==> src/rtl/midi_stream_decoder_pkg.sv <==
`default_nettype none
// ============================================================================
//  Module      : midi_stream_decoder_pkg
//  Description : Shared MIDI definitions used by the stream decoder and its
//                byte classifier.
//                - status nibble codes for the channel-voice messages
//                - byte-range markers for system traffic
//                - decoder FSM state type
//                - event payload structures (note, control change, bend)
//                - helper returning the data-byte count of a status nibble
//  Revision    : 1.0  initial release
// ============================================================================
package midi_stream_decoder_pkg;

  // Natural width of a MIDI data field (7 bits, MSB of the byte is 0).
  localparam int MIDI_DATA_W = 7;

  // Channel-voice status nibbles (upper nibble of the status byte).
  localparam logic [3:0] NOTE_OFF         = 4'h8;
  localparam logic [3:0] NOTE_ON          = 4'h9;
  localparam logic [3:0] POLY_PRESSURE    = 4'hA;
  localparam logic [3:0] CONTROL_CHANGE   = 4'hB;
  localparam logic [3:0] PROGRAM_CHANGE   = 4'hC;
  localparam logic [3:0] CHANNEL_PRESSURE = 4'hD;
  localparam logic [3:0] PITCH_BEND       = 4'hE;

  // System byte ranges.
  localparam logic [7:0] SYSEX_START  = 8'hF0;
  localparam logic [7:0] REALTIME_MIN = 8'hF8;

  // Encoding of the leading bit of a note_change event.
  localparam logic NOTE_EVT_OFF = 1'b0;
  localparam logic NOTE_EVT_ON  = 1'b1;

  // Decoder framing state.
  typedef enum logic [1:0] {
    DEC_IDLE    = 2'd0,
    DEC_WAIT_D1 = 2'd1,
    DEC_WAIT_D2 = 2'd2,
    DEC_SYSEX   = 2'd3
  } dec_state_t;

  typedef struct packed {
    logic                   on;
    logic [MIDI_DATA_W-1:0] note;
    logic [MIDI_DATA_W-1:0] velocity;
  } note_change_t;

  typedef struct packed {
    logic [MIDI_DATA_W-1:0] controller;
    logic [MIDI_DATA_W-1:0] value;
  } control_change_t;

  typedef struct packed {
    logic [MIDI_DATA_W-1:0] msb;
    logic [MIDI_DATA_W-1:0] lsb;
  } pitch_bend_t;

  // Number of data bytes that follow a channel status with this nibble.
  // Program change and channel pressure carry a single byte; everything
  // else in the channel-voice range carries two.
  function automatic logic [1:0] status_data_count(input logic [3:0] nibble);
    logic [1:0] count;
    count = 2'd2;
    if (nibble == PROGRAM_CHANGE || nibble == CHANNEL_PRESSURE) begin
      count = 2'd1;
    end
    return count;
  endfunction

endpackage
`default_nettype wire

==> src/rtl/midi_stream_decoder_byte_classifier.sv <==
`default_nettype none
// ============================================================================
//  Module      : midi_byte_classifier
//  Description : Purely combinational classification of one MIDI byte.
//                Exactly one of the is_* flags is high for any byte.
//  Ports       : byte_in           in   8  byte to classify
//                is_realtime       out  1  0xF8-0xFF
//                is_sysex_start    out  1  0xF0
//                is_system_common  out  1  0xF1-0xF7
//                is_channel_status out  1  0x80-0xEF
//                is_data           out  1  0x00-0x7F
//                data_count        out  2  data bytes following a channel
//                                          status (0 for other classes)
//  Revision    : 1.0  initial release
// ============================================================================
module midi_byte_classifier
  import midi_stream_decoder_pkg::*;
(
  input  logic [7:0] byte_in,
  output logic       is_realtime,
  output logic       is_sysex_start,
  output logic       is_system_common,
  output logic       is_channel_status,
  output logic       is_data,
  output logic [1:0] data_count
);

  always_comb begin
    is_realtime       = 1'b0;
    is_sysex_start    = 1'b0;
    is_system_common  = 1'b0;
    is_channel_status = 1'b0;
    is_data           = 1'b0;
    data_count        = 2'd0;

    if (!byte_in[7]) begin
      is_data = 1'b1;
    end else if (byte_in >= REALTIME_MIN) begin
      is_realtime = 1'b1;
    end else if (byte_in == SYSEX_START) begin
      is_sysex_start = 1'b1;
    end else if (byte_in[7:4] == 4'hF) begin
      is_system_common = 1'b1;
    end else begin
      is_channel_status = 1'b1;
      data_count        = status_data_count(byte_in[7:4]);
    end
  end

endmodule
`default_nettype wire

==> src/rtl/midi_stream_decoder.sv <==
`default_nettype none
// ============================================================================
//  Module      : midi_stream_decoder
//  Description : Frames a received MIDI byte stream into channel-voice
//                messages (with running status), filters them by channel
//                and emits registered single-cycle note / control-change /
//                pitch-bend events. Real-time bytes are transparent;
//                system-exclusive payload is swallowed.
//  Ports       : clock          in   1            system clock
//                reset          in   1            synchronous, active high
//                rx_valid       in   1            rx_byte valid strobe
//                rx_byte        in   8            received byte
//                omni           in   1            accept every channel
//                channel_select in   CW           channel when omni=0
//                note_valid     out  1            note event strobe
//                note_change    out  1+2*DW       {on, note, velocity}
//                cc_valid       out  1            control-change strobe
//                control_change out  2*DW         {controller, value}
//                bend_valid     out  1            pitch-bend strobe
//                pitch_bend     out  2*DW         {msb, lsb}, centre 0x2000
//  Revision    : 1.0  initial release
// ============================================================================
module midi_stream_decoder
  import midi_stream_decoder_pkg::*;
#(
  parameter int DATA_WIDTH        = 7,
  parameter int CHANNEL_WIDTH     = 4,
  parameter int RUNNING_STATUS_EN = 1,
  parameter int PITCH_BEND_EN     = 1
) (
  input  logic                       clock,
  input  logic                       reset,
  input  logic                       rx_valid,
  input  logic [7:0]                 rx_byte,
  input  logic                       omni,
  input  logic [CHANNEL_WIDTH-1:0]   channel_select,
  output logic                       note_valid,
  output logic [2*DATA_WIDTH:0]      note_change,
  output logic                       cc_valid,
  output logic [2*DATA_WIDTH-1:0]    control_change,
  output logic                       bend_valid,
  output logic [2*DATA_WIDTH-1:0]    pitch_bend
);

  localparam logic RS_ON   = (RUNNING_STATUS_EN != 0);
  localparam logic BEND_ON = (PITCH_BEND_EN != 0);

  // --------------------------------------------------------------------------
  // Byte classification
  // --------------------------------------------------------------------------
  logic       cls_realtime;
  logic       cls_sysex_start;
  logic       cls_system_common;
  logic       cls_channel_status;
  logic       cls_data;
  logic [1:0] cls_data_count;

  midi_byte_classifier u_classifier (
    .byte_in           (rx_byte),
    .is_realtime       (cls_realtime),
    .is_sysex_start    (cls_sysex_start),
    .is_system_common  (cls_system_common),
    .is_channel_status (cls_channel_status),
    .is_data           (cls_data),
    .data_count        (cls_data_count)
  );

  // --------------------------------------------------------------------------
  // Framing state
  // --------------------------------------------------------------------------
  dec_state_t            state;
  logic [7:0]            status_reg;   // last channel status byte
  logic                  rs_valid;     // status_reg usable for running status
  logic                  one_byte;     // status_reg message carries one byte
  logic [DATA_WIDTH-1:0] d1_reg;

  // Combinational view of what the current data byte does.
  logic                  take_d1;
  logic                  complete;
  logic [DATA_WIDTH-1:0] evt_d1;
  logic [DATA_WIDTH-1:0] evt_d2;
  logic                  chan_match;

  always_comb begin
    take_d1  = 1'b0;
    complete = 1'b0;
    evt_d1   = d1_reg;
    evt_d2   = '0;

    if (rx_valid && cls_data) begin
      case (state)
        // A data byte with no preceding status only counts when running
        // status is enabled and a channel status is still remembered.
        DEC_IDLE:    take_d1 = RS_ON && rs_valid;
        DEC_WAIT_D1: take_d1 = 1'b1;
        DEC_WAIT_D2: begin
          complete = 1'b1;
          evt_d2   = rx_byte[DATA_WIDTH-1:0];
        end
        default:     take_d1 = 1'b0;   // SysEx payload is discarded
      endcase

      if (take_d1) begin
        evt_d1   = rx_byte[DATA_WIDTH-1:0];
        complete = one_byte;
      end
    end
  end

  assign chan_match = omni || (status_reg[CHANNEL_WIDTH-1:0] == channel_select);

  always_ff @(posedge clock) begin
    if (reset) begin
      state      <= DEC_IDLE;
      status_reg <= '0;
      rs_valid   <= 1'b0;
      one_byte   <= 1'b0;
      d1_reg     <= '0;
    end else if (rx_valid) begin
      if (cls_realtime) begin
        // Real-time bytes leave framing untouched.
        state <= state;
      end else if (cls_sysex_start) begin
        rs_valid <= 1'b0;
        state    <= DEC_SYSEX;
      end else if (cls_system_common) begin
        rs_valid <= 1'b0;
        state    <= DEC_IDLE;
      end else if (cls_channel_status) begin
        // A new status simply restarts framing; any partial message is lost.
        status_reg <= rx_byte;
        rs_valid   <= 1'b1;
        one_byte   <= (cls_data_count == 2'd1);
        state      <= DEC_WAIT_D1;
      end else begin
        if (take_d1) begin
          d1_reg <= rx_byte[DATA_WIDTH-1:0];
        end
        if (complete) begin
          state <= DEC_IDLE;
        end else if (take_d1) begin
          state <= DEC_WAIT_D2;
        end
      end
    end
  end

  // --------------------------------------------------------------------------
  // Registered event outputs. Payloads only change when their strobe fires.
  // --------------------------------------------------------------------------
  always_ff @(posedge clock) begin
    if (reset) begin
      note_valid     <= 1'b0;
      note_change    <= '0;
      cc_valid       <= 1'b0;
      control_change <= '0;
      bend_valid     <= 1'b0;
      pitch_bend     <= '0;
    end else begin
      note_valid <= 1'b0;
      cc_valid   <= 1'b0;
      bend_valid <= 1'b0;

      if (complete && chan_match) begin
        case (status_reg[7:4])
          NOTE_ON: begin
            note_valid <= 1'b1;
            // Note-on with zero velocity is the conventional note-off.
            if (evt_d2 == '0) begin
              note_change <= {NOTE_EVT_OFF, evt_d1, {DATA_WIDTH{1'b0}}};
            end else begin
              note_change <= {NOTE_EVT_ON, evt_d1, evt_d2};
            end
          end
          NOTE_OFF: begin
            note_valid  <= 1'b1;
            note_change <= {NOTE_EVT_OFF, evt_d1, evt_d2};
          end
          CONTROL_CHANGE: begin
            cc_valid       <= 1'b1;
            control_change <= {evt_d1, evt_d2};
          end
          PITCH_BEND: begin
            if (BEND_ON) begin
              bend_valid <= 1'b1;
              pitch_bend <= {evt_d2, evt_d1};
            end
          end
          POLY_PRESSURE: begin
            // Framed for correct byte alignment, but not forwarded.
            note_valid <= 1'b0;
          end
          default: begin
            note_valid <= 1'b0;
          end
        endcase
      end
    end
  end

endmodule
`default_nettype wire

==> config.mk <==
export PLATFORM = asap7
export DESIGN_NAME = midi_stream_decoder
export DESIGN_NICKNAME = d
export VERILOG_FILES = /design/src/rtl/midi_stream_decoder_pkg.sv /design/src/rtl/midi_stream_decoder_byte_classifier.sv /design/src/rtl/midi_stream_decoder.sv
export SDC_FILE = /design/constraint.sdc
export NUM_CORES = 1
export LEC_CHECK = 0
export BUFFER_PORTS_ARGS = -buffer_cell BUFx2_ASAP7_75t_R
export CORE_MARGIN = 1
export CORE_UTILIZATION = 50
export CORNER = BC
export DETAILED_ROUTE_END_ITERATION = 7
export GPL_TIMING_DRIVEN = 0
export PLACE_DENSITY = 0.72
export SYNTH_ARGS = -nofsm -noshare
export SYNTH_HDL_FRONTEND = slang
export SYNTH_SLANG_ARGS = --single-unit
==> constraint.sdc <==
# times in ps, capacitances in fF
create_clock -name clock -period 210 [get_ports clock]
set_input_delay 42 -clock clock [delete_from_list [all_inputs] [get_ports clock]]
set_output_delay 42 -clock clock [all_outputs]
set_load 2 [all_outputs]
## After elaboration in Yosys (flattened, before gate mapping)

Index checks and enable logic that the tools add are counted.

| storage, ports and cells | value |
|---|---|
| word-level logic and storage cells | 89 |
| output and inout bits | 46 |
| flip-flop bits (word level) | 65 |
| input bits | 16 |

| cells by class | value |
|---|---|
| equality and inequality tests | 12 |
| reductions and logical operators | 18 |
| bitwise logic cells | 5 |
| muxes and demuxes | 42 |
| order comparisons | 1 |

Operators with widths:

| kind | count |
|---|---|
| $pmux W15 S2 | 1 |
| $eq A4 B4 Y1 const B | 7 |
| $mux W7 | 4 |
| $mux W1 | 25 |
| $mux W2 | 10 |
| $mux W15 | 1 |
| $eq A8 B8 Y1 const B | 1 |
| $ge A8 B8 Y1 const B | 1 |
| $logic_not A7 Y1 | 1 |
| $reduce_and A2 Y1 | 3 |
| $reduce_and A3 Y1 | 2 |
| $reduce_and A6 Y1 | 1 |
| $not A1 Y1 | 5 |
| $reduce_and A5 Y1 | 1 |
| $reduce_bool A5 Y1 | 1 |
| $eq A2 B1 Y1 const B | 2 |
| $eq A4 B4 Y1 | 1 |
| $reduce_or A2 Y1 | 2 |
| $reduce_bool A3 Y1 | 1 |
| $eq A2 B2 Y1 const B | 1 |
| $logic_and A1 B1 Y1 | 2 |
| $logic_not A2 Y1 | 1 |
| $logic_or A1 B1 Y1 | 2 |
| $pmux W1 S2 | 1 |
| $reduce_bool A2 Y1 | 1 |

## Longest topological paths before layout

Gate-level depths: netlist (run 1).

| logic depth | value |
|---|---|
| word-level depth | 9 |
| depth in mapped cells | 8 |
| depth with buffers taken out | 5 |

## Hierarchy

A second synthesis (run 1) with hierarchy kept.

| unflattened totals | value |
|---|---|
| cell total of the unflattened synthesis | 383 |
| area, all modules | 46.729 um2 |

Modules (own cells, without submodules):

| module | times used | area each (um2) | cells an instance |
|---|---|---|---|
| midi_stream_decoder | 1 | 45.621 | 370 |
| midi_byte_classifier | 1 | 1.108 | 13 |

## Worst setup path before layout (run 1)

No wires, ideal clock.

| timing | value |
|---|---|
| path type | register to register |
| start point | register state[0] |
| end point | register state[0] |
| data arrival time | 180.8 ps |
| path slack | 14.0 ps |
| buffers on the path | 2 |
| setup time | 15.2 ps |
| cell stages (with the launch flop) | 8 |
| cells stage by stage | DFFHQNx1 -> AND2x2 -> OR4x1 -> BUFx3 -> BUFx6f -> OA211x2 -> NAND2x1 -> OA211x2 |

| between the ends | value |
|---|---|
| cells in the longest elaborated chain, start to end | 9 |
| elaborated cells between the ends (all ways) | 15 |
| classes of those cells | eq/ne: 2; mux: 10; reduce/logical: 3 |

Ends and longest elaborated chain:

| item | line | source |
|---|---|---|
| from (decl) | midi_stream_decoder.sv:71 | `dec_state_t state;` |
| from (signal assigned) | midi_stream_decoder.sv:122 | `state <= state;` |
| $eq A2 B1 Y1 or $logic_not A2 Y1 (tied branches) | midi_stream_decoder.sv:91 | `case (state)` |
| $pmux W1 S2 | midi_stream_decoder.sv:91 |  |
| $mux W1 | midi_stream_decoder.sv:90 | `if (rx_valid && cls_data) begin` |
| $mux W1 | midi_stream_decoder.sv:103 | `if (take_d1) begin` |
| $mux W1 | midi_stream_decoder.sv:90 |  |
| $mux W2 | midi_stream_decoder.sv:139 | `if (complete) begin` |
| $mux W2 | midi_stream_decoder.sv:129 | `end else if (cls_channel_status) begin` |
| $mux W2 | midi_stream_decoder.sv:126 | `end else if (cls_system_common) begin` |
| $mux W2 | midi_stream_decoder.sv:123 | `end else if (cls_sysex_start) begin` |

Parallel ways exist; a longest one is shown, timed or not. The select of a mux whose other input is x is not followed.
A chain may end at the register's enable or synchronous reset.

## Worst setup path after layout (run 1)

| timing | value |
|---|---|
| start point | register status_reg[0] |
| end point | register pitch_bend[8] |

| between the ends | value |
|---|---|
| cells in the longest elaborated chain, start to end | 4 |

Ends and longest elaborated chain:

| item | line | source |
|---|---|---|
| from (decl) | midi_stream_decoder.sv:72 | `logic [7:0] status_reg;` |
| from (signal assigned) | midi_stream_decoder.sv:131 | `status_reg <= rx_byte;` |
| $eq A4 B4 Y1 | midi_stream_decoder.sv:110 | `assign chan_match = omni \|\| (status_reg[CHANNEL_WIDTH-1:0] == channel_select);` |
| $logic_or A1 B1 Y1 | midi_stream_decoder.sv:110 |  |
| $logic_and A1 B1 Y1 | midi_stream_decoder.sv:164 | `if (complete && chan_match) begin` |
| $reduce_and A2 Y1 (no source line) | -- |  |
| to (signal assigned) | midi_stream_decoder.sv:186 | `pitch_bend <= {evt_d2, evt_d1};` |
| to (decl) | midi_stream_decoder.sv:42 | `output logic [2*DATA_WIDTH-1:0] pitch_bend` |

No other way between the ends.

==> out/results.tsv, run 1 <==
stage	metric	value	unit
outcome	status	complete, no violations	
timing	Slew @ Worst Pin	48.41	ps
placed_design	Placer Congestion	0.5361	
final_layout	layout overhead on the synthesized area	19.93	%
placed_design	PortBufs	61	
final_layout	diode count	0	
critical_path	Crit Path Max Fanout	10	
power	pwr dens	18320	mW/mm^2
global_route	vias in the first global route	2803	
route	antenna viol nets, final	0	
yosys	Mapped Area	42.36	um^2
timing	fin crit period	202.9	ps
critical_path	WP data arrival	241	ps
critical_path	R2R depth	7	
yosys	warning count from the yosys run	1	
clock_network	Root Buffer	BUFx2	
worst_hold_path	hold depth	2	
critical_path	Reg2Reg Launch Point	status_reg[0]$_SDFFE_PP0P_	
global_route	first-pass GRT wire length	1.304	mm
critical_path	RR Endpoint	pitch_bend[8]$_SDFFE_PP0P_	
final_layout	Top Registers	note_change (15), control_change (14), pitch_bend (14)	
worst_hold_path	WHS Endpoint	status_reg[7]$_SDFFE_PP0P_	
power	P_int	713.1	uW
clock_network	clock slew at reported path FFs	24	ps
route	overall routed net length	835	um
floorplanning	I/O Pins	62	
yosys	Synth Net Count	334	
global_route	largest net degree at the start of global routing	11	
clock_network	clock latency on the worst-skew pair	45	ps
clock_network	CTS Hold Bufs	0	
worst_hold_path	hold_sp	reset	
clock_network	# clock sinks	65	
floorplanning	DIE AREA	125.5	um^2
timing	final hold viol count	0	
floorplanning	Starting Density	0.5209	
timing	max-slew violations	0	
yosys	post-synth top area cell	DFFHQNx1	
yosys	Distinct cells, synth	24	
floorplanning	Die H	11.20	um
final_layout	share of post-route cells with drive strength above 1	0.5617	
yosys	syn_area_per_cell	0.1332	um^2
yosys	Main synth FF type	DFFHQNx1	
route	DR DRC count	0	
run	MaxCap Viol Count	0	
clock_network	# H-tree levels	3	
yosys	cells after synthesis	318	
route	DR WL/cell	1.803	um
final_layout	Largest Register	note_change	
timing	RSZ-0062 raised after global routing	false	
global_route	Global Route Usage Sum	0.08369	
final_layout	Largest register FFs	15	
final_layout	most frequent cells in the layout	83 x BUFx2, 65 x DFFHQNx1, 59 x OA211x2	
floorplanning	Site Rows	33	
clock_network	TritonCTS clock tree	done	
critical_path	startpoint types	flip-flop	
yosys	Area contributors post-synth	DFFHQNx1 45%, OA211x2 16%, AO21x2 9.6%, INVx1 6.0%, NAND2x1 3.9%	
yosys	flops & latches, synth	65	
power	leakage power	0.03628	uW
yosys	Post-synth ARST share	0	
route	DRT iter0 DRCs	88	
floorplanning	Core ar.	81.31	um^2
critical_path	Critical Path End Type	flip-flop	
route	DRT Pass-1 Iters	4	
worst_hold_path	Worst Hold Class	input pin to flip-flop	
power	Clk network pwr share	0.382	
timing	final worst-path cycle share	0.9660	
timing	fmax	4930	MHz
yosys	Seq/Total Area, Yosys	0.4475	
power	Switch Pwr	217.5	uW
clock_network	CTS Buffer Depth	2	
timing	clock skew	3.086	ps
power	Switching Fraction	0.2338	
timing	max_slew headroom	0.8487	
route	via-per-instance ratio	6.518	
final_layout	Finished Core Util	0.6247	
route	vias	3018	
clock_network	CTS buffer count	9	
critical_path	WP data required	248	ps
power	IR drop worst, VDD	5686	uV
placed_design	Placement Cell Area	48.73	um^2
final_layout	commonest non-fill, non-tap cell in the layout	BUFx2	
global_route	grt total ovfl	0	
yosys	post-synth top area share	0.4475	
timing	Final setup viols	0	
placed_design	DP Wirelength	626	um
final_layout	Nets	409	
final_layout	design area	50.80	um^2
power	Reg power frac	0.521	
floorplanning	die width	11.20	um
critical_path	critical path class	flip-flop to flip-flop	
power	total power	930.7	uW
power	combinational share of power	0.097	
critical_path	R2R Setup Slk	7	ps
## power by group through the flow
stage | Sequential (uW) | Clock (uW) | Combinational, uW
6_report | 485 | 355 | 90.6
5_1_grt | 485 | 370 | 94.9
4_1_cts | 486 | 356 | 87.0
3_5_place_dp | 504 | 0 | 86.8
3_3_place_gp | 505 | 0 | 86.2
2_1_floorplan | 504 | 0 | 67.3
## worst max-delay path, cell delays in order (launching register included)
cell and delay (ps):
DFFHQNx1 45, XNOR2x1 18, OR4x1 26, AO221x1 24, BUFx10 22, NOR2x2 15, BUFx4f 21, AO21x2 17
## metrics by stage
stage	setup TNS (ps)	worst slack (ps)	instances	hold WS [ps]
after floorplan	0	14.04	318	36.73
after global placement	-126.3	-5.705	445	39.65
after detailed placement	-169.9	-7.643	445	40.04
after CTS	0	3.721	460	4.719
after global routing	0	0.001971	463	3.198
final	0	7.148	463	5.520
## area by class of cell
| type | instances | area (um^2) |
|---|---|---|
| clock buffers | 15 | 1.750 |
| repair buffers | 64 | 4.709 |
| inverters | 58 | 2.537 |
| well taps | 66 | 1.925 |
| plain buffers | 28 | 3.208 |
| multi-input cells | 167 | 17.71 |
| fillers | 482 | 30.52 |
| flip-flops and latches | 65 | 18.95 |
## what timing repair did
item	4_1_cts	5_1_grt
gates resized for setup	0	2
setup buffers	0	3
setup endpoints to repair	0	22
## metal layers
layer,routed length (um),global-route usage,vias up
M7,0,0,-
M6,0,0,0
M5,35,0.03372,0
M4,71,0.02825,45
M3,393,0.1618,172
M2,335,0.1861,1591
M1,-,-,1210
## logic make-up after synthesis
family,after synthesis,synth area share
AO/OA/AOI/OAI,113,0.2909
AND/OR/NAND/NOR,50,0.1108
buffers and inverters,86,0.1343
flip-flops,65,0.4475
XOR/XNOR,4,0.01652
## worst max path at each step
stage	from	endpoint	slack, ps	depth (start not counted)
after floorplan	state[0]$_SDFFE_PP0P_	state[0]$_SDFFE_PP0P_	14	7
after global placement	channel_select[2]	note_change[14]$_SDFFE_PP0P_	-6	8
after detailed placement	channel_select[2]	note_valid$_SDFF_PP0_	-8	8
after CTS	status_reg[0]$_SDFFE_PP0P_	pitch_bend[12]$_SDFFE_PP0P_	4	7
after global routing	status_reg[0]$_SDFFE_PP0P_	bend_valid$_SDFF_PP0_	0.002	7
final	status_reg[0]$_SDFFE_PP0P_	pitch_bend[8]$_SDFFE_PP0P_	7	7
## cell usage after synthesis, types with 4 or more instances
cell	count
XNOR2x1	4
BUFx3	10
DFFHQNx1	65
NAND2x1	19
AO21x1	10
BUFx2	12
AO21x2	40
INVx1	58
OA211x2	59
OR4x1	6
BUFx12f	4
AND2x2	12
Power figures use the tool's default switching activity.
==> run 2: changes to the inputs <==
--- a/config.mk
+++ b/config.mk
@@ -14,4 +14,6 @@
 export PLACE_DENSITY = 0.72
 export SYNTH_ARGS = -nofsm -noshare
 export SYNTH_HDL_FRONTEND = slang
+export SYNTH_HIERARCHICAL = 1
+export SYNTH_MINIMUM_KEEP_SIZE = 0
 export SYNTH_SLANG_ARGS = --single-unit
==> run 2 against run 1 <==
Sequential power is 1% lower. Critical endpoint is now control_change[12]$_SDFFE_PP0P_. Non-clock buffer count is 5 lower. Sequential cell count stayed put. Critical path type unchanged. Fmax hardly changed. Highest routed layer unchanged. Largest cell class is now multi-input gates. First-iteration DRC count is 23% higher. Cell area is 10% higher. Clock-buffer cell count is 1 lower. Critical path depth is 1 higher. Register-to-register slack hardly changed.
==> out/results.tsv, run 2 <==
stage	metric	value	unit	change
critical_path	WP data arrival	242	ps	was 241 ps
power	IR drop worst, VDD	7011	uV	was 5686 uV
yosys	Seq/Total Area, Yosys	0.4056		was 0.4475
final_layout	Largest Register	note_change		unchanged
yosys	complex-gate fraction of the synthesized area	0.1900		was 0.2909
global_route	vias in the first global route	3240		was 2803
final_layout	share of post-route cells with drive strength above 1	0.3745		was 0.5617
yosys	Synth Net Count	399		was 334
clock_network	Root Buffer	BUFx2		unchanged
global_route	grt total ovfl	0		unchanged
floorplanning	die width	11.67	um	was 11.20 um
yosys	most common cell in the netlist	INVx1		was DFFHQNx1
final_layout	Top Registers	note_change (15), control_change (14), pitch_bend (14)		unchanged
route	DRT Pass-1 Iters	3		was 4
critical_path	WP data required	249	ps	was 248 ps
critical_path	Crit Path Max Fanout	10		unchanged
yosys	area share of and/or/nand/nor cells after synthesis	0.2768		was 0.1108
route	DRT iter0 DRCs	108		was 88
worst_hold_path	Worst Hold Class	input pin to flip-flop		unchanged
floorplanning	Die H	11.67	um	was 11.20 um
floorplanning	DIE AREA	136.1	um^2	was 125.5 um^2
clock_network	# H-tree levels	3		unchanged
yosys	top cells by count, synth	68 x INVx1, 65 x DFFHQNx1, 47 x NOR2x1		was 65 x DFFHQNx1, 59 x OA211x2, 58 x INVx1
yosys	Main synth FF type	DFFHQNx1		unchanged
route	DR DRC count	0		unchanged
global_route	largest net degree at the start of global routing	13		was 11
floorplanning	Core ar.	90.83	um^2	was 81.31 um^2
yosys	Post-synth ARST share	0		unchanged
critical_path	Critical Path End Type	flip-flop		unchanged
clock_network	# clock sinks	65		unchanged
placed_design	DP Wirelength	700.4	um	was 626 um
timing	clock skew	3.787	ps	was 3.086 ps
clock_network	CTS Hold Bufs	0		unchanged
yosys	post-synth top area cell	DFFHQNx1		unchanged
timing	fmax	4929	MHz	was 4930 MHz
final_layout	diode count	0		unchanged
final_layout	layout overhead on the synthesized area	19.91	%	was 19.93%
route	overall routed net length	939	um	was 835 um
final_layout	most frequent cells in the layout	84 x BUFx2, 68 x INVx1, 64 x DFFHQNx1		was 83 x BUFx2, 65 x DFFHQNx1, 59 x OA211x2
power	pwr dens	19390	mW/mm^2	was 18320 mW/mm^2
run	MaxCap Viol Count	0		unchanged
yosys	Area contributors post-synth	DFFHQNx1 41%, AND4x1 9.4%, NOR2x1 8.8%, INVx1 6.4%, AO21x1 5.6%		was DFFHQNx1 45%, OA211x2 16%, AO21x2 9.6%, INVx1 6.0%, NAND2x1 3.9%
clock_network	CTS buffer count	9		unchanged
yosys	Distinct cells, synth	28		was 24
yosys	Mapped Area	46.73	um^2	was 42.36 um^2
timing	fin crit period	202.9	ps	about the same
route	via-per-instance ratio	6.630		was 6.518
yosys	warning count from the yosys run	33		was 1
global_route	first-pass GRT wire length	1.500	mm	was 1.304 mm
global_route	M2 usage in global routing	0.1962		was 0.1861
yosys	adder-cell share of the synthesized area	0		unchanged
placed_design	Placer Congestion	0.5375		was 0.5361
placed_design	PortBufs	61		unchanged
global_route	Global Route Usage Sum	0.08587		was 0.08369
outcome	status	complete, no violations		unchanged
final_layout	Largest register FFs	15		unchanged
global_route	GR Util M3	0.1697		was 0.1618
floorplanning	Starting Density	0.5144		was 0.5209
clock_network	clock latency on the worst-skew pair	47	ps	was 45 ps
yosys	syn_area_per_cell	0.1220	um^2	was 0.1332 um^2
placed_design	Placed Cells	514		was 445
route	DR WL/cell	1.765	um	was 1.803 um
yosys	flops & latches, synth	65		unchanged
timing	final worst-path cycle share	0.9661		was 0.9660
final_layout	Filler cells	562		was 482
timing	RSZ-0062 raised after global routing	false		unchanged
yosys	xor and xnor area share after synthesis	0.01373		was 0.01652
final_layout	Nets	473		was 409
route	vias	3527		was 3018
timing	final hold viol count	0		unchanged
global_route	busiest grt layer	M2		unchanged
timing	max-slew violations	0		unchanged
critical_path	critical path class	flip-flop to flip-flop		unchanged
final_layout	Final Non-Filler Cells	532		was 463
timing	Final setup viols	0		unchanged
yosys	post-synth top area share	0.4056		was 0.4475
timing	max_slew headroom	0.8244		was 0.8487
critical_path	startpoint types	flip-flop		unchanged
timing	Setup TNS	0	ps	unchanged
yosys	largest family of logic cells by synthesized area	simple AND/OR/NAND/NOR gates		was compound AO/OA/AOI/OAI gates
yosys	cells after synthesis	383		was 318
power	leakage power	0.03766	uW	was 0.03628 uW
clock_network	clock slew at reported path FFs	27	ps	was 24 ps
floorplanning	I/O Pins	62		unchanged
clock_network	TritonCTS clock tree	done		unchanged
timing	Slew @ Worst Pin	56.19	ps	was 48.41 ps
route	antenna viol nets, final	0		unchanged
floorplanning	Site Rows	35		was 33
final_layout	commonest non-fill, non-tap cell in the layout	BUFx2		unchanged
global_route	routing usage on M4	0.02394		was 0.02825
clock_network	CTS Buffer Depth	2		unchanged
-- run 2: cell types whose count changed after synthesis, moves of 5 or more --
cell,previous run,this run
AND4x1,2,43
AND2x2,12,2
OA211x2,59,19
AO21x2,40,20
BUFx3,10,5
NAND2x1,19,13
NOR2x1,2,47
OA21x2,1,11
AO21x1,10,30
INVx1,58,68
AND3x1,1,10
-- run 2: kinds of logic after synthesis --
| kind of cell | after synthesis |
|---|---|
| AO/OA/AOI/OAI | 86 |
| XOR/XNOR | 4 |
| buffers and inverters | 92 |
| flip-flops | 65 |
| AND/OR/NAND/NOR | 136 |
-- run 2: final timing paths --
check                        startpoint  slack (ps)  cells after the start                               to
setup / recovery  state[0]$_SDFFE_PP0P_           7                      8  control_change[12]$_SDFFE_PP0P_
hold / removal               rx_byte[3]          24                      2           d1_reg[3]$_SDFFE_PP0P_
setup reg to reg  state[0]$_SDFFE_PP0P_           7                      8  control_change[12]$_SDFFE_PP0P_
hold reg to reg   state[1]$_SDFFE_PP0P_          46                      1            state[1]$_SDFFE_PP0P_
-- run 2: final cells by class --
class	instances	area [um^2]	area share
clock buffer	14	2.435	0.04346
clock inverter	2	0.1750	0.003123
buffer	24	2.362	0.04215
tap	70	2.041	0.03643
sequential	65	18.97	0.3385
multi-input combinational	226	22.45	0.4007
inverter	68	2.974	0.05308
timing repair buffer	63	4.622	0.08249
-- run 2: report_power, final --
| group | switching [uW] | leakage (uW) | internal (uW) |
|---|---|---|---|
| Sequential | 6.46 | 0.0107 | 474 |
| Combinational | 59.0 | 0.0246 | 42.2 |
| Clock | 187 | 0.00235 | 317 |
-- run 2: stage by stage --
step                      instance area, um^2  setup WS [ps]  hold WS, ps  total power [uW]  utilization
after global routing                    56.03         0.7717        22.04              1109       0.6169
after CTS                               55.84          2.290        23.33              1085       0.6148
final                                   56.03          7.109        24.15              1086       0.6169
after global placement                  53.23         -30.35        44.12             597.0       0.5860
after floorplan                         46.74          2.905        42.77             574.3            -
after detailed placement                53.23         -30.94        44.93             598.1       0.5860
-- run 2: worst max-delay path: stages (launching register included) --
cell	delay, ps
DFFHQNx2	51
BUFx3	17
AOI21x1	7
OA21x2	20
OA211x2	32
BUFx12f	18
NAND2x2	13
BUFx6f	18
AO21x2	15
-- run 2: what timing repair did --
item,4_1_cts,5_1_grt
resized for setup,0,1
endpoints found under the hold margin,0,0
setup endpoints to repair,0,23
setup buffers,0,2
-- run 2: per-layer routing --
| layer | part of all wire | routed length [um] | vias up |
|---|---|---|---|
| M4 | 0.10 | 97 | 41 |
| M2 | 0.39 | 364 | 1834 |
| M3 | 0.47 | 446 | 220 |
| M7 | 0 | 0 | - |
| M1 | - | - | 1432 |
| M6 | 0 | 0 | 0 |
| M5 | 0.033 | 31 | 0 |
==> run 3: changes to the inputs <==
--- a/config.mk
+++ b/config.mk
@@ -7,11 +7,11 @@
 export LEC_CHECK = 0
 export BUFFER_PORTS_ARGS = -buffer_cell BUFx2_ASAP7_75t_R
 export CORE_MARGIN = 1
-export CORE_UTILIZATION = 50
+export CORE_UTILIZATION = 45
 export CORNER = BC
 export DETAILED_ROUTE_END_ITERATION = 7
 export GPL_TIMING_DRIVEN = 0
-export PLACE_DENSITY = 0.72
+export PLACE_DENSITY = 0.66
 export SYNTH_ARGS = -nofsm -noshare
 export SYNTH_HDL_FRONTEND = slang
 export SYNTH_HIERARCHICAL = 1
==> run 3 against run 2 <==
Sequential cell count unchanged. First-iteration DRC count decreased by 19%. Clock power decreased by 50%. Cell area decreased by 2.6%. Clock-buffer cell count unchanged. Setup slack got worse by 1.8 ps. Sequential share of layout area increased by 0.91 points. Critical path depth decreased by 1. Non-clock buffer count decreased by 1.
==> out/results.tsv, run 3 (synthesized netlist as in run 2, its figures left out) <==
stage	metric	value	unit	change
final_layout	Largest Register	note_change		unchanged
global_route	largest net degree at the start of global routing	11		was 13
final_layout	design area	54.56	um^2	was 56.03 um^2
timing	clock skew	3.745	ps	was 3.787 ps
final_layout	commonest non-fill, non-tap cell in the layout	BUFx2		unchanged
clock_network	Root Buffer	BUFx2		unchanged
timing	fmax	4884	MHz	was 4929 MHz
clock_network	CTS Hold Bufs	0		unchanged
critical_path	CP delay by family, top	compound AO/OA/AOI/OAI gates		unchanged
timing	Final setup viols	0		unchanged
power	IR drop worst, VDD	4494	uV	was 7011 uV
placed_design	Placement Cell Area	53.35	um^2	was 53.23 um^2
global_route	vias in the first global route	3234		was 3240
timing	Slew @ Worst Pin	57.14	ps	was 56.19 ps
critical_path	R2R Setup Slk	5	ps	was 7 ps
final_layout	Nets	472		was 473
route	antenna viol nets, final	0		unchanged
run	MaxCap Viol Count	0		unchanged
final_layout	most frequent cells in the layout	87 x BUFx2, 68 x INVx1, 64 x DFFHQNx1		was 84 x BUFx2, 68 x INVx1, 64 x DFFHQNx1
floorplanning	die width	12.19	um	was 11.67 um
final_layout	Top Registers	note_change (15), control_change (14), pitch_bend (14)		unchanged
critical_path	WP data required	247	ps	was 249 ps
floorplanning	Site Rows	37		was 35
clock_network	clock latency on the worst-skew pair	45	ps	was 47 ps
critical_path	CP peak stage delay	50	ps	was 51 ps
final_layout	layout overhead on the synthesized area	16.75	%	was 19.91%
route	DRT Pass-1 Iters	2		was 3
timing	fin crit period	204.7	ps	was 202.9 ps
placed_design	PortBufs	61		unchanged
critical_path	critical path class	flip-flop to flip-flop		unchanged
critical_path	WP data arrival	241	ps	was 242 ps
critical_path	Crit path buffers/inverters	2		was 3
power	total power	830.5	uW	was 1086 uW
clock_network	CTS Buffer Depth	2		unchanged
floorplanning	Starting Density	0.4608		was 0.5144
floorplanning	Core ar.	101.4	um^2	was 90.83 um^2
timing	final hold viol count	0		unchanged
final_layout	diode count	0		unchanged
worst_hold_path	Worst Hold Class	input pin to flip-flop		unchanged
final_layout	Largest register FFs	15		unchanged
placed_design	Placer Congestion	0.5376		was 0.5375
route	vias	3520		was 3527
floorplanning	DIE AREA	148.6	um^2	was 136.1 um^2
clock_network	# clock sinks	65		unchanged
floorplanning	Die H	12.19	um	was 11.67 um
power	leakage power	0.03589	uW	was 0.03766 uW
timing	max-slew violations	0		unchanged
timing	max_slew headroom	0.8214		was 0.8244
route	DR DRC count	0		unchanged
critical_path	most frequent CP cell	OA211x2		
final_layout	share of post-route cells with drive strength above 1	0.3704		was 0.3745
floorplanning	I/O Pins	62		unchanged
clock_network	clock slew at reported path FFs	23	ps	was 27 ps
critical_path	Critical Path End Type	flip-flop		unchanged
critical_path	Crit Path Max Fanout	10		unchanged
global_route	first-pass GRT wire length	1.500	mm	unchanged
route	overall routed net length	944	um	was 939 um
power	pwr dens	15220	mW/mm^2	was 19390 mW/mm^2
global_route	grt total ovfl	0		unchanged
outcome	status	complete, no violations		unchanged
critical_path	crit path max-delay cell type	DFFHQNx2		unchanged
route	DR WL/cell	1.771	um	was 1.765 um
clock_network	CTS buffer count	9		unchanged
clock_network	# H-tree levels	3		unchanged
timing	final worst-path cycle share	0.9750		was 0.9661
placed_design	DP Wirelength	703.5	um	was 700.4 um
clock_network	TritonCTS clock tree	done		unchanged
critical_path	crit-path cells	OA211x2, OA21x2, OA211x2, BUFx12f, NAND2x2, BUFx6f, AO21x2		was BUFx3, AOI21x1, OA21x2, OA211x2, BUFx12f, NAND2x2, BUFx6f, AO21x2
timing	RSZ-0062 raised after global routing	false		unchanged
global_route	Global Route Usage Sum	0.07850		was 0.08587
route	DRT iter0 DRCs	88		was 108
final_layout	Filler cells	602		was 562
route	via-per-instance ratio	6.604		was 6.630
critical_path	startpoint types	flip-flop		unchanged
run 3: cell types whose count changed in the layout (fill, tap and decap cells not counted):
cell,before,now
BUFx2,84,87
BUFx24,3,0
BUFx12,2,0
BUFx4f,0,2
BUFx3,8,7
INVx3,1,0
INVx5,1,0
run 3: repair_timing:
action | 4_1_cts | 5_1_grt
setup buffers | 0 | 1
gates resized for setup | 0 | 1
endpoints found under the setup margin | 0 | 23
run 3: final timing paths:
kind              depth (start not counted)                              to                   from
hold reg to reg                           1           state[1]$_SDFFE_PP0P_  state[1]$_SDFFE_PP0P_
hold / removal                            2          d1_reg[3]$_SDFFE_PP0P_             rx_byte[3]
setup reg to reg                          7  control_change[7]$_SDFFE_PP0P_  state[0]$_SDFFE_PP0P_
setup / recovery                          7  control_change[7]$_SDFFE_PP0P_  state[0]$_SDFFE_PP0P_
run 3: area by class of cell:
type                            instances  area [um^2]  share of cell area
Tap cell                               74        2.158             0.03955
Inverter                               68        2.974             0.05452
Buffer                                 24        2.362             0.04329
Timing Repair Buffer                   62        4.534             0.08311
Clock buffer                           14        1.108             0.02031
Sequential cell                        65        18.97              0.3477
Multi-Input combinational cell        226        22.45              0.4115
run 3: report_power, final:
part	switching (uW)	internal [uW]
registers	6.29	474
logic	59.0	41.4
clock network	152	97.5
run 3: per-layer routing:
layer / GRT usage / up-vias / wire length (um)
M2: 0.1810 / 1870 / 394
M5: 0.03206 / 0 / 35
M3: 0.1513 / 175 / 440
M6: 0 / 0 / 0
M7: 0 / - / 0
M4: 0.02005 / 47 / 73
M1: - / 1428 / -
run 3: metrics by stage:
stage	std cells	worst slack (ps)	hold WS (ps)	setup TNS, ps	utilization
after floorplan	383	2.905	42.77	0	-
after global placement	518	-30.84	44.19	-1075	0.5260
after detailed placement	518	-30.91	44.87	-1126	0.5260
after CTS	532	2.938	24.25	0	0.5369
after global routing	533	0.06520	23.19	0	0.5380
final	533	5.260	26.34	0	0.5380
